**src/rtl/au_multiword_sequencer.sv**
```systemverilog
// -----------------------------------------------------------------------------
// au_multiword_sequencer
//
// Wraps a W-bit combinational ripple-carry arithmetic unit so that it can
// compute ADD, SUB, ADC and SBC on W*N_WORDS-bit operands.
//
// One operand pair is accepted per transaction. The operands are then fed to
// the arithmetic unit one W-bit word per clock, least-significant word first.
// The carry between words is chained through a register. The full-width result
// and its flags are then held for downstream until it accepts them.
//
// Ports
//   clk, rst_n            clock, asynchronous active-low reset
//   in_valid / in_ready   operand handshake (accepted when both are high)
//   op                    00 ADD, 01 SUB, 10 ADC, 11 SBC
//   cin                   carry input, used by ADC/SBC only
//   x, y                  TW-bit operands A and B
//   au_a, au_b, au_cin    word, (possibly inverted) word and carry driven to
//                         the arithmetic unit; all 0 outside RUN
//   au_soma, au_cout      same-cycle sum and carry from the arithmetic unit
//   out_valid / out_ready result handshake
//   result                registered TW-bit sum or difference
//   carry_out             final carry; for SUB/SBC, 1 = no borrow
//   overflow              signed two's-complement overflow
//   zero                  result == 0
// -----------------------------------------------------------------------------
module au_multiword_sequencer #(
  parameter int W       = 6,
  parameter int N_WORDS = 2,
  parameter int TW      = W * N_WORDS
) (
  input  logic          clk,
  input  logic          rst_n,
  input  logic          in_valid,
  output logic          in_ready,
  input  logic [1:0]    op,
  input  logic          cin,
  input  logic [TW-1:0] x,
  input  logic [TW-1:0] y,
  output logic [W-1:0]  au_a,
  output logic [W-1:0]  au_b,
  output logic          au_cin,
  input  logic [W-1:0]  au_soma,
  input  logic          au_cout,
  output logic          out_valid,
  input  logic          out_ready,
  output logic [TW-1:0] result,
  output logic          carry_out,
  output logic          overflow,
  output logic          zero
);

  localparam int IW = (N_WORDS > 1) ? $clog2(N_WORDS) : 1;

  typedef enum logic [1:0] {
    IDLE = 2'd0,
    RUN  = 2'd1,
    DONE = 2'd2
  } state_t;

  state_t          r_state;
  state_t          w_state_next;
  logic [IW-1:0]   r_idx;
  logic [TW-1:0]   r_x;
  logic [TW-1:0]   r_y;
  logic [1:0]      r_op;
  logic            r_cin;
  logic            r_carry;
  logic [TW-1:0]   r_result;
  logic            r_carry_out;
  logic            r_overflow;
  logic            r_zero;

  logic            w_accept;
  logic            w_release;
  logic            w_last;
  logic            w_invert;
  logic [W-1:0]    w_x_word;
  logic [W-1:0]    w_y_word;
  logic [W-1:0]    w_b_eff;
  logic            w_cin_eff;
  logic [TW-1:0]   w_result_next;

  assign w_accept  = (r_state == IDLE) && in_valid;
  assign w_release = (r_state == DONE) && out_ready;
  assign w_last    = (r_idx == IW'(N_WORDS - 1));

  // SUB (01) and SBC (11) both subtract: B is inverted whenever op[0] is set.
  assign w_invert  = r_op[0];

  // Select the current word of each latched operand. The result copy with the
  // current word replaced lets the zero flag see the complete new value.
  // NOTE: every signal assigned in always_comb gets a default first, so no
  // path leaves it unassigned and no latch is inferred.
  always_comb begin
    w_x_word      = '0;
    w_y_word      = '0;
    w_result_next = r_result;
    for (int k = 0; k < N_WORDS; k++) begin
      if (r_idx == IW'(k)) begin
        w_x_word                = r_x[k*W +: W];
        w_y_word                = r_y[k*W +: W];
        w_result_next[k*W +: W] = au_soma;
      end
    end
  end

  assign w_b_eff = w_invert ? ~w_y_word : w_y_word;

  // Word 0 carry: ADD=0, SUB=1, ADC/SBC=latched cin. Later words: chained carry.
  always_comb begin
    w_cin_eff = r_carry;
    if (r_idx == '0) begin
      w_cin_eff = r_op[1] ? r_cin : r_op[0];
    end
  end

  // Next-state logic and arithmetic-unit drive.
  always_comb begin
    w_state_next = r_state;
    au_a         = '0;
    au_b         = '0;
    au_cin       = 1'b0;
    unique case (r_state)
      IDLE: begin
        if (w_accept) w_state_next = RUN;
      end
      RUN: begin
        au_a   = w_x_word;
        au_b   = w_b_eff;
        au_cin = w_cin_eff;
        if (w_last) w_state_next = DONE;
      end
      DONE: begin
        if (w_release) w_state_next = IDLE;
      end
      default: w_state_next = IDLE;
    endcase
  end

  // NOTE: sequential state uses non-blocking assignments only, so every
  // register samples pre-edge values regardless of statement order.
  always_ff @(posedge clk or negedge rst_n) begin
    if (!rst_n) begin
      r_state <= IDLE;
    end else begin
      r_state <= w_state_next;
    end
  end

  // NOTE: the operand latches and result are reset along with the control
  // state. This ensures that an aborted transaction never leaves stale
  // values visible on result.
  always_ff @(posedge clk or negedge rst_n) begin
    if (!rst_n) begin
      r_idx       <= '0;
      r_x         <= '0;
      r_y         <= '0;
      r_op        <= 2'b00;
      r_cin       <= 1'b0;
      r_carry     <= 1'b0;
      r_result    <= '0;
      r_carry_out <= 1'b0;
      r_overflow  <= 1'b0;
      r_zero      <= 1'b0;
    end else begin
      if (w_accept) begin
        r_x   <= x;
        r_y   <= y;
        r_op  <= op;
        r_cin <= cin;
        r_idx <= '0;
      end
      if (r_state == RUN) begin
        r_result <= w_result_next;
        r_carry  <= au_cout;
        r_idx    <= r_idx + IW'(1);
        if (w_last) begin
          r_carry_out <= au_cout;
          r_overflow  <= (au_a[W-1] == au_b[W-1]) && (au_soma[W-1] != au_a[W-1]);
          r_zero      <= (w_result_next == '0);
        end
      end
    end
  end

  assign in_ready  = (r_state == IDLE);
  assign out_valid = (r_state == DONE);
  assign result    = r_result;
  assign carry_out = r_carry_out;
  assign overflow  = r_overflow;
  assign zero      = r_zero;

endmodule

```
**config.mk**
```make
export PLATFORM = asap7
export DESIGN_NAME = au_multiword_sequencer
export DESIGN_NICKNAME = d
export VERILOG_FILES = /design/src/rtl/au_multiword_sequencer.sv
export SDC_FILE = /design/constraint.sdc
export NUM_CORES = 1
export LEC_CHECK = 0
export BUFFER_PORTS_ARGS = -buffer_cell BUFx2_ASAP7_75t_R
export CELL_PAD_IN_SITES_DETAIL_PLACEMENT = 1
export CELL_PAD_IN_SITES_GLOBAL_PLACEMENT = 1
export CORE_ASPECT_RATIO = 2
export CORE_MARGIN = 1
export CORE_UTILIZATION = 47
export CORNER = BC
export CTS_BUF_LIST = BUFx8_ASAP7_75t_R
export CTS_CLUSTER_DIAMETER = 30
export DETAILED_ROUTE_END_ITERATION = 10
export GPL_TIMING_DRIVEN = 0
export PLACE_DENSITY = 0.91
export SLEW_MARGIN = 20
export SYNTH_ARGS = -nofsm -noshare
export SYNTH_HDL_FRONTEND = slang
export SYNTH_SLANG_ARGS = --single-unit
```
**constraint.sdc**
```tcl
# times in ps, capacitances in fF
create_clock -name clk -period 399 [get_ports clk]
set_clock_uncertainty 15 [all_clocks]
set_input_delay 19.95 -clock clk [delete_from_list [all_inputs] [get_ports clk]]
set_output_delay 19.95 -clock clk [all_outputs]
set_load 2 [all_outputs]
```
## Yosys cells after proc, flatten, opt, wreduce, memory -nomap -nowiden

Index checks and enable logic that the tools add are counted.

| storage, ports and cells | value |
|---|---|
| latch bits | 0 |
| output and inout bits | 30 |
| memory bits (writable) | 0 |
| ROM bits | 0 |
| bits of input ports | 38 |
| logic and storage cells | 44 |
| bits in registers | 46 |
| memories kept | 0 |

| cells by class | value |
|---|---|
| magnitude comparators | 0 |
| multipliers | 0 |
| $add $sub $neg | 1 |
| shift-type cells | 0 |
| equality and inequality tests | 7 |
| bitwise operators | 1 |
| div/mod/pow operators | 0 |
| multiplexer cells | 16 |
| reduce and logical (&&, ||, !) cells | 8 |

Operator list:

| kind | count |
|---|---|
| 6-bit two-way mux | 7 |
| 12-bit zero test | 1 |
| 2-bit two-way mux | 3 |
| 6-bit NOT | 1 |
| 2-bit case mux with 3 select lines | 1 |
| 1-bit two-way mux | 5 |
| 2-bit by 1-bit != test with 1-bit output, second input constant | 2 |
| 1-bit logical AND | 3 |
| 3-bit AND reduction | 1 |
| 2-bit by 1-bit equality test with 1-bit output, second input constant | 1 |
| 2-bit equality test, second input constant | 1 |
| 2-bit zero test | 1 |
| 2-bit != test, second input constant | 1 |
| 2-bit AND reduction | 1 |
| 2-bit nonzero test | 1 |
| 1-bit adder, second input constant | 1 |
| 1-bit equality test | 1 |
| 1-bit != test | 1 |

## Depth between registers and ports, before layout

Gate-level depths: netlist of run 1.

| depth | value |
|---|---|
| word-level depth | 6 |
| gate-level depth with buffers | 6 |

## Worst setup path after synthesis of run 1

No wires, ideal clock.

| timing path | value |
|---|---|
| path kind | flip-flop to flip-flop |
| start | register r_idx |
| end | register r_zero (netlist: zero) |
| stages on the path, launching flop included | 7 |
| period minus slack after synthesis | 178.0 ps |
| arrival | 148.4 ps |
| buffers on the path | 1 |
| required time | 369.3 ps |
| slack | 221.0 ps |
| cells stage by stage | DFFASRHQNx1 -> INVx3 -> BUFx6f -> AND4x1 -> AO21x1 -> AND5x1 -> AO21x2 |

| on the way | value |
|---|---|
| word-level cells in the longest chain between the ends | 2 |
| elaborated cells between the ends (all ways) | 4 |

RTL lines:

| what | RTL line | source |
|---|---|---|
| from (decl) | 63 | `logic [IW-1:0] r_idx;` |
| from (signal assigned) | 177 | `r_idx <= r_idx + IW'(1);` |
| 6-bit two-way mux | 100 | `if (r_idx == IW'(k)) begin` |
| 12-bit zero test | 181 | `r_zero <= (w_result_next == '0);` |
| to (signal assigned) | 181 |  |
| to (decl) | 72 | `logic r_zero;` |

Several ways; a longest one is shown, not always the timed one.
A chain may end at the register's enable or synchronous reset.

## Worst setup path after layout of run 1

| timing path | value |
|---|---|
| start | register r_idx |
| end | output port au_b[2] |

| on the way | value |
|---|---|
| word-level cells in the longest chain between the ends | 4 |

RTL lines:

| what | RTL line | source |
|---|---|---|
| 6-bit two-way mux (*) | 100 |  |
| 6-bit NOT | 108 | `assign w_b_eff = w_invert ? ~w_y_word : w_y_word;` |
| 6-bit two-way mux (*) | 108 |  |
| 6-bit two-way mux (*) | 124 | `unique case (r_state)` |
| to (decl) | 41 | `output logic [W-1:0] au_b,` |

Mark *: on every way between the ends. The rest lies on a longest branch, timed or not.

==> flow_metrics.tcl, run 1 <==
set metrics [dict create \
    core_sq_um 68.96 \
    critPathBufInv 2 \
    multiInputGateArea_sq_um 13.57 \
    synth_top_cell_by_area "DFFASRHQNx1" \
    worst_r2r_endpoint "zero" \
    via_count 2909 \
    busiest_layer "M3" \
    status "finished clean" \
    drt_iter0_markers 45 \
    cts_resized 0 \
    io_pins 68 \
    peakVddDrop_v 0.005860 \
    yosysUniqueCellTypes 25 \
    pwr-share-seq_pct 34.2 \
    crit_arrival_ps 213 \
    fin_nets 461 \
    r2r_setup_slack_ps 203 \
    r2r.worst_path.cells 6 \
    synthTopCellsByArea "DFFASRHQNx1 (52%), AO21x1 (13%), NOR2x1 (9.6%), AND2x2 (5.2%), INVx1 (3.5%)" \
    hp-class "in -> reg" \
    crit_family "flip-flops" \
    cellPowerDensity_mw_per_mm2 21550 \
    worst-slew-pin-transition_ps 159.5 \
    use_m2_pct 21.30 \
    grt_pass1_wl_um 1578 \
    drc 0 \
    gp_congestion 0.5051 \
    num_rows 43 \
    startpoint "r_idx" \
    end_kind "output pin" \
    clock-root-buffer "BUFx8" \
    synthAdderAreaFrac_pct 0 \
    path_class "reg -> out" \
    synth_comb_area_leader "simple AND/OR/NAND/NOR gates" \
    drt_wl_total_um 1003 \
    seqCellArea_sq_um 17.44 \
    max_stage_delay_ps 57 \
    finalSetupTns_ps 0 \
    m2_length_um 300 \
    dr.pass1.iters 3 \
    chipWidth_um 7.978 \
    m4WireLength_um 72 \
    async_flop_share_pct 100.0 \
    layout-drive-gt1-share_pct 46.46 \
    holdPathStages 4 \
    synth_compound_area_share_pct 16.23 \
    cts_setup_buffers 0 \
    gr-usage-all-layers_pct 11.82 \
    viasPerCell 5.704 \
    setup_viol 0 \
    yosysMostFrequentCell "AO21x1" \
    clock_power_share_pct 12.1 \
    r2r_start "r_idx" \
    crit_path_top_delay_cell "DFFASRHQNx1" \
    grt_pass1_vias 2964 \
    syn_inst 233 \
    holdCritStartpoint "x[6]" \
    dp_hpwl_um 607.1 \
    synth_common_cells "AO21x1 (50), DFFASRHQNx1 (46), NOR2x1 (37)" \
    io_buffers 67 \
    use_m4_pct 2.777 \
    synth_area_per_cell_sq_um 0.1442 \
    cts_sinks 46 \
    final.fill_count 590 \
    critPathLaunchType "flip-flop" \
    period_share_pct 62.07 \
    cts.clk_slew.worst_paths_ps 13 \
    slew_headroom_pct 50.15 \
    internal_power_uw 659.9 \
    placed_area_sq_um 42.95 \
    maxCapViolations 0 \
    die_h_um 13.96 \
    wl_per_cell_um 1.967 \
    tritoncts "built" \
    synth_xor_area_share_pct 2.908 \
    rsz0062_at_grt "false" \
    antenna_left 0 \
    fp.dieArea_sq_um 111.3 \
    yosysWarnings 1 \
    yosysTopAreaCellShare_pct 51.91 \
    crit_chain "BUFx3 -> AND2x2 -> AO21x1 -> XNOR2x2 -> AND2x2 -> BUFx2" \
    grtUsagem3_pct 28.31 \
    holdPathEnd "r_x[6]" \
    cts.htree.levels 2 \
    swShare_pct 37.86 \
    crit_fanout 10 \
    max_freq_ghz 4.038 \
    hold_buffers 71 \
    crit_top_cell "AND2x2" \
    wl_m3_um 582 \
    cts_inserted_buffers 5 \
    synthSimpleGateAreaFrac_pct 21.27 \
    p_switching_uw 402.1 \
    grt_max_degree 47 \
    start_util_pct 48.71 \
    stdcell_area_sq_um 49.28 \
    grt_overflow_total 0 \
    cp_data_required_time_ps 364 \
    hold_viol_final 0 \
    yosys_most_used_dff "DFFASRHQNx1" \
    maxSlewViolCount 0 \
    insertion_delay_ps 37 \
    antenna_cells 0 \
    period_minus_slack_ps 247.6 \
    p_comb_share_pct 53.8 \
    seq_area_frac_synth_pct 51.91 \
    synth-seq-cells 46 \
    cts_buffer_depth 2 \
    p_leak_nw 23.44 \
    synthToLayoutAreaGrowth_pct 46.70 \
    synth_area_sq_um 33.59 \
]
worst min-delay path, cell delays in order:
cell    delay, ps
BUFx2          11
BUFx2          12
BUFx2          12
AO21x1         14
cells in the final DEF, fill, tap and decap left out, types with 3 or more instances in the layout:
| master | synthesis | routed |
|---|---|---|
| AO21x1 | 50 | 50 |
| BUFx8 | 0 | 6 |
| AND3x1 | 4 | 4 |
| TIEHIx1 | 1 | 46 |
| BUFx2 | 4 | 142 |
| AND4x1 | 3 | 3 |
| XNOR2x2 | 5 | 5 |
| BUFx3 | 4 | 4 |
| NOR2x1 | 37 | 37 |
| DFFASRHQNx1 | 46 | 46 |
| NAND2x1 | 8 | 8 |
| INVx1 | 27 | 28 |
| OA211x2 | 7 | 7 |
| INVx2 | 2 | 3 |
| AND2x2 | 20 | 20 |
per-stage QoR:
stage | util (%) | setup slack (ps) | hold WS [ps] | cells | power [mW]
global placement | 62.28 | 201.5 | 19.68 | 431 | 0.8960
floorplan | - | 221.0 | -11.95 | 278 | 0.7795
global route | 71.46 | 147.4 | 3.751 | 510 | 1.096
detailed placement | 62.28 | 199.0 | 19.87 | 431 | 0.9059
CTS | 71.46 | 156.7 | 3.258 | 510 | 1.048
finish | 71.46 | 151.4 | 3.648 | 510 | 1.062
sequential cells by signal (all words and copies together), names as in the netlist, 2 cells and up:
name	count
r_x	12
r_state	2
result	12
r_op	2
r_y	12
how the worst max path moves through the flow:
stage               to  slack, ps  cells past startpoint
2_1_floorplan     zero        221                      6
3_3_place_gp   au_b[4]        201                      6
3_5_place_dp   au_b[0]        199                      6
4_1_cts        au_b[0]        157                      6
5_1_grt        au_b[0]        147                      6
6_report       au_b[2]        151                      6
routing by layer:
layer	vias up	share of wire [%]
M5	0	4.7
M2	1586	30
M1	1077	-
M4	45	7.2
M3	201	58
M7	-	0
M6	0	0
area by class of cell:
class,instances,share of cell area [%]
Buffer,12,2.367
Clock buffer,6,2.130
Clock inverter,2,0.2071
Inverter,30,2.781
Multi-Input combinational cell,144,27.54
Sequential cell,46,35.38
Tap cell,86,5.089
Tie cell,46,4.083
Timing Repair Buffer,138,20.41
power groups by stage:
stage / Clock (mW) / Sequential [mW] / Combinational (mW)
after detailed placement: 0 / 0.362 / 0.544
after global placement: 0 / 0.360 / 0.536
after floorplan: 0 / 0.352 / 0.428
after CTS: 0.128 / 0.359 / 0.561
after global routing: 0.133 / 0.368 / 0.596
final: 0.128 / 0.363 / 0.571
cell families (layout without fill, tap and decap cells):
| logic type | count (synthesis) | after routing |
|---|---|---|
| AO/OA/AOI/OAI | 59 | 59 |
| buffers and inverters | 42 | 188 |
| AND/OR/NAND/NOR | 79 | 79 |
| flip-flops | 46 | 46 |
| XOR/XNOR | 6 | 6 |
| other | 1 | 46 |
Power figures use the tool's default switching activity.
==> inputs of run 2 (changes only) <==
Settings changed: CORE_UTILIZATION 47 to 39, PLACE_DENSITY 0.91 to 0.81.
Clock period 399 ps to 213 ps, I/O delays scaled along.
==> run 2 against run 1 <==
  * Total power rose by 100%
  * Sequential cell count did not move
  * Cell count rose by 9.6%
  * Sequential power rose by 83%
  * Global-route usage fell by 2.3 points
  * Cell area rose by 6.9%
  * The run now ends with negative hold slack, negative setup slack unresolved
  * Die area rose by 16%
  * Worst hold slack got worse by 8.5 ps
  * Non-clock buffer count rose by 40
==> flow_metrics.tcl, run 2 (synthesis gave the netlist of run 1 again) <==
set metrics [dict create \
    stdcell_area_sq_um 52.66 \
    grt_overflow_total 0 \
    num_rows 48 \
    cts_buffer_depth 2 \
    gr-usage-all-layers_pct 9.553 \
    period_share_pct 101.7 \
    setup_viol 5 \
    layout-drive-gt1-share_pct 50.97 \
    antenna_left 0 \
    cellPowerDensity_mw_per_mm2 40740 \
    crit_top_cell "BUFx3" \
    grt_pass1_vias 3117 \
    clock-root-buffer "BUFx8" \
    finalWorstSetupSlack_ps -3.650 \
    core_sq_um 84.68 \
    cts.htree.levels 2 \
    insertion_delay_ps 37 \
    hold_slack_ps -4.883 \
    p_leak_nw 25.58 \
    hold_viol_final 14 \
    worst-slew-pin-transition_ps 160.6 \
    max_stage_delay_ps 43 \
    most-common-layout-cells "BUFx2 (168), AO21x1 (50), DFFASRHQNx1 (46), TIEHIx1 (46), NOR2x1 (37)" \
    gp_congestion 0.5520 \
    r2r_start "r_idx" \
    synthToLayoutAreaGrowth_pct 56.77 \
    fin_nets 501 \
    viasPerCell 5.340 \
    use_m4_pct 2.706 \
    fin_cells 559 \
    crit_family "buffers and inverters" \
    cts.clk_slew.worst_paths_ps 13 \
    period_minus_slack_ps 216.7 \
    hp-class "in -> async" \
    dp_hpwl_um 600.9 \
    placed_area_sq_um 43.24 \
    drc 0 \
    via_count 2985 \
    final.fill_count 700 \
    io_buffers 67 \
    peakVddDrop_v 0.007109 \
    worst_r2r_endpoint "zero" \
    grt_pass1_wl_um 1533 \
    drt_wl_total_um 978 \
    max_freq_ghz 4.616 \
    crit_path_top_delay_cell "DFFASRHQNx1" \
    status "complete, but fails checks" \
    r2r.worst_path.cells 8 \
    end_kind "output pin" \
    busiest_layer "M3" \
    drt_iter0_markers 35 \
    crit_arrival_ps 191 \
    final_common_cell "BUFx2" \
    rsz0062_at_grt "true" \
    crit_chain "BUFx3 -> INVx3 -> BUFx6f -> AO21x1 -> XNOR2x2 -> AND2x2 -> BUFx3" \
    dr.pass1.iters 3 \
    chipWidth_um 8.562 \
    cts_sinks 46 \
    critPathLaunchType "flip-flop" \
    slew_headroom_pct 49.80 \
    maxSlewViolCount 0 \
    tritoncts "built" \
    cts_inserted_buffers 5 \
    cp_data_required_time_ps 187 \
    dp_cells 441 \
    fp.dieArea_sq_um 129.5 \
    use_m2_pct 15.56 \
    failed_checks "negative hold slack, negative setup slack" \
    critPathBufInv 4 \
    start_util_pct 39.67 \
    crit_fanout 5 \
    path_class "reg -> out" \
    grtUsagem3_pct 23.71 \
    die_h_um 15.12 \
    wl_per_cell_um 1.750 \
    grt_max_degree 47 \
    maxCapViolations 0 \
    io_pins 68 \
    antenna_cells 0 \
    r2r_setup_slack_ps 10 \
]
==> run 2: cell types whose count changed in the layout (fill, tap and decap cells not counted), sizes merged <==
cell,delta
BUF,+39
==> run 2: worst reg2reg max path, stage by stage, from the launching register on <==
cell and delay (ps):
DFFASRHQNx1 43, BUFx3 19, INVx3 8, BUFx3 13, BUFx3 11, AND3x1 17
BUFx3 19, AND5x1 32, AO21x2 13
==> run 2: stage by stage <==
step | total power, mW | TNS (ps) | setup WS [ps] | utilization, %
global route | 2.221 | -50.92 | -9.848 | 62.19
finish | 2.145 | -14.18 | -3.650 | 62.19
CTS | 2.108 | -12.60 | -2.948 | 61.66
global placement | 1.678 | 0 | 24.55 | 51.07
floorplan | 1.460 | 0 | 34.95 | -
detailed placement | 1.695 | 0 | 24.09 | 51.07
==> run 2: worst max-delay path by stage <==
| stage | start | end | slack, ps | cells past startpoint |
|---|---|---|---|---|
| floorplan | r_idx | zero | 35 | 6 |
| global placement | r_idx | au_b[1] | 25 | 6 |
| detailed placement | r_idx | au_b[3] | 24 | 6 |
| CTS | r_idx | au_b[3] | -3 | 7 |
| global route | r_idx | au_b[1] | -10 | 7 |
| finish | r_idx | au_b[1] | -4 | 7 |
==> run 2: layer usage <==
metal  share of wire [%]  routed length [um]
M7                     0                   0
M6                     0                   0
M5                   4.6                  45
M4                   5.7                  56
M3                    59                 578
M2                    30                 297
==> run 2: layout make-up <==
| cell class | instances | area (sq um) | area share, % |
|---|---|---|---|
| clock buffer | 5 | 0.8748 | 1.661 |
| inverter | 30 | 1.385 | 2.630 |
| clock inverter | 2 | 0.08748 | 0.1661 |
| buffer | 12 | 1.225 | 2.326 |
| timing repair buffer | 178 | 13.21 | 25.08 |
| tie | 46 | 2.012 | 3.821 |
| tap | 96 | 2.799 | 5.316 |
| sequential | 46 | 17.44 | 33.11 |
| multi-input combinational | 144 | 13.63 | 25.89 |
==> run 2: power breakdown <==
part	internal, mW	switching [mW]
registers	0.541	0.124
clock network	0.109	0.107
logic	0.717	0.547
total	1.37	0.778
==> run 2: repair_timing <==
| item | in CTS | in global routing |
|---|---|---|
| endpoints found under the hold margin | 89 | 26 |
| setup endpoints to repair | 11 | 11 |
| hold buffers | 102 | 2 |
| cloned | 1 | 0 |
| setup buffers | 4 | 2 |
| pin swaps | 4 | 2 |
| gates resized for setup | 7 | 5 |
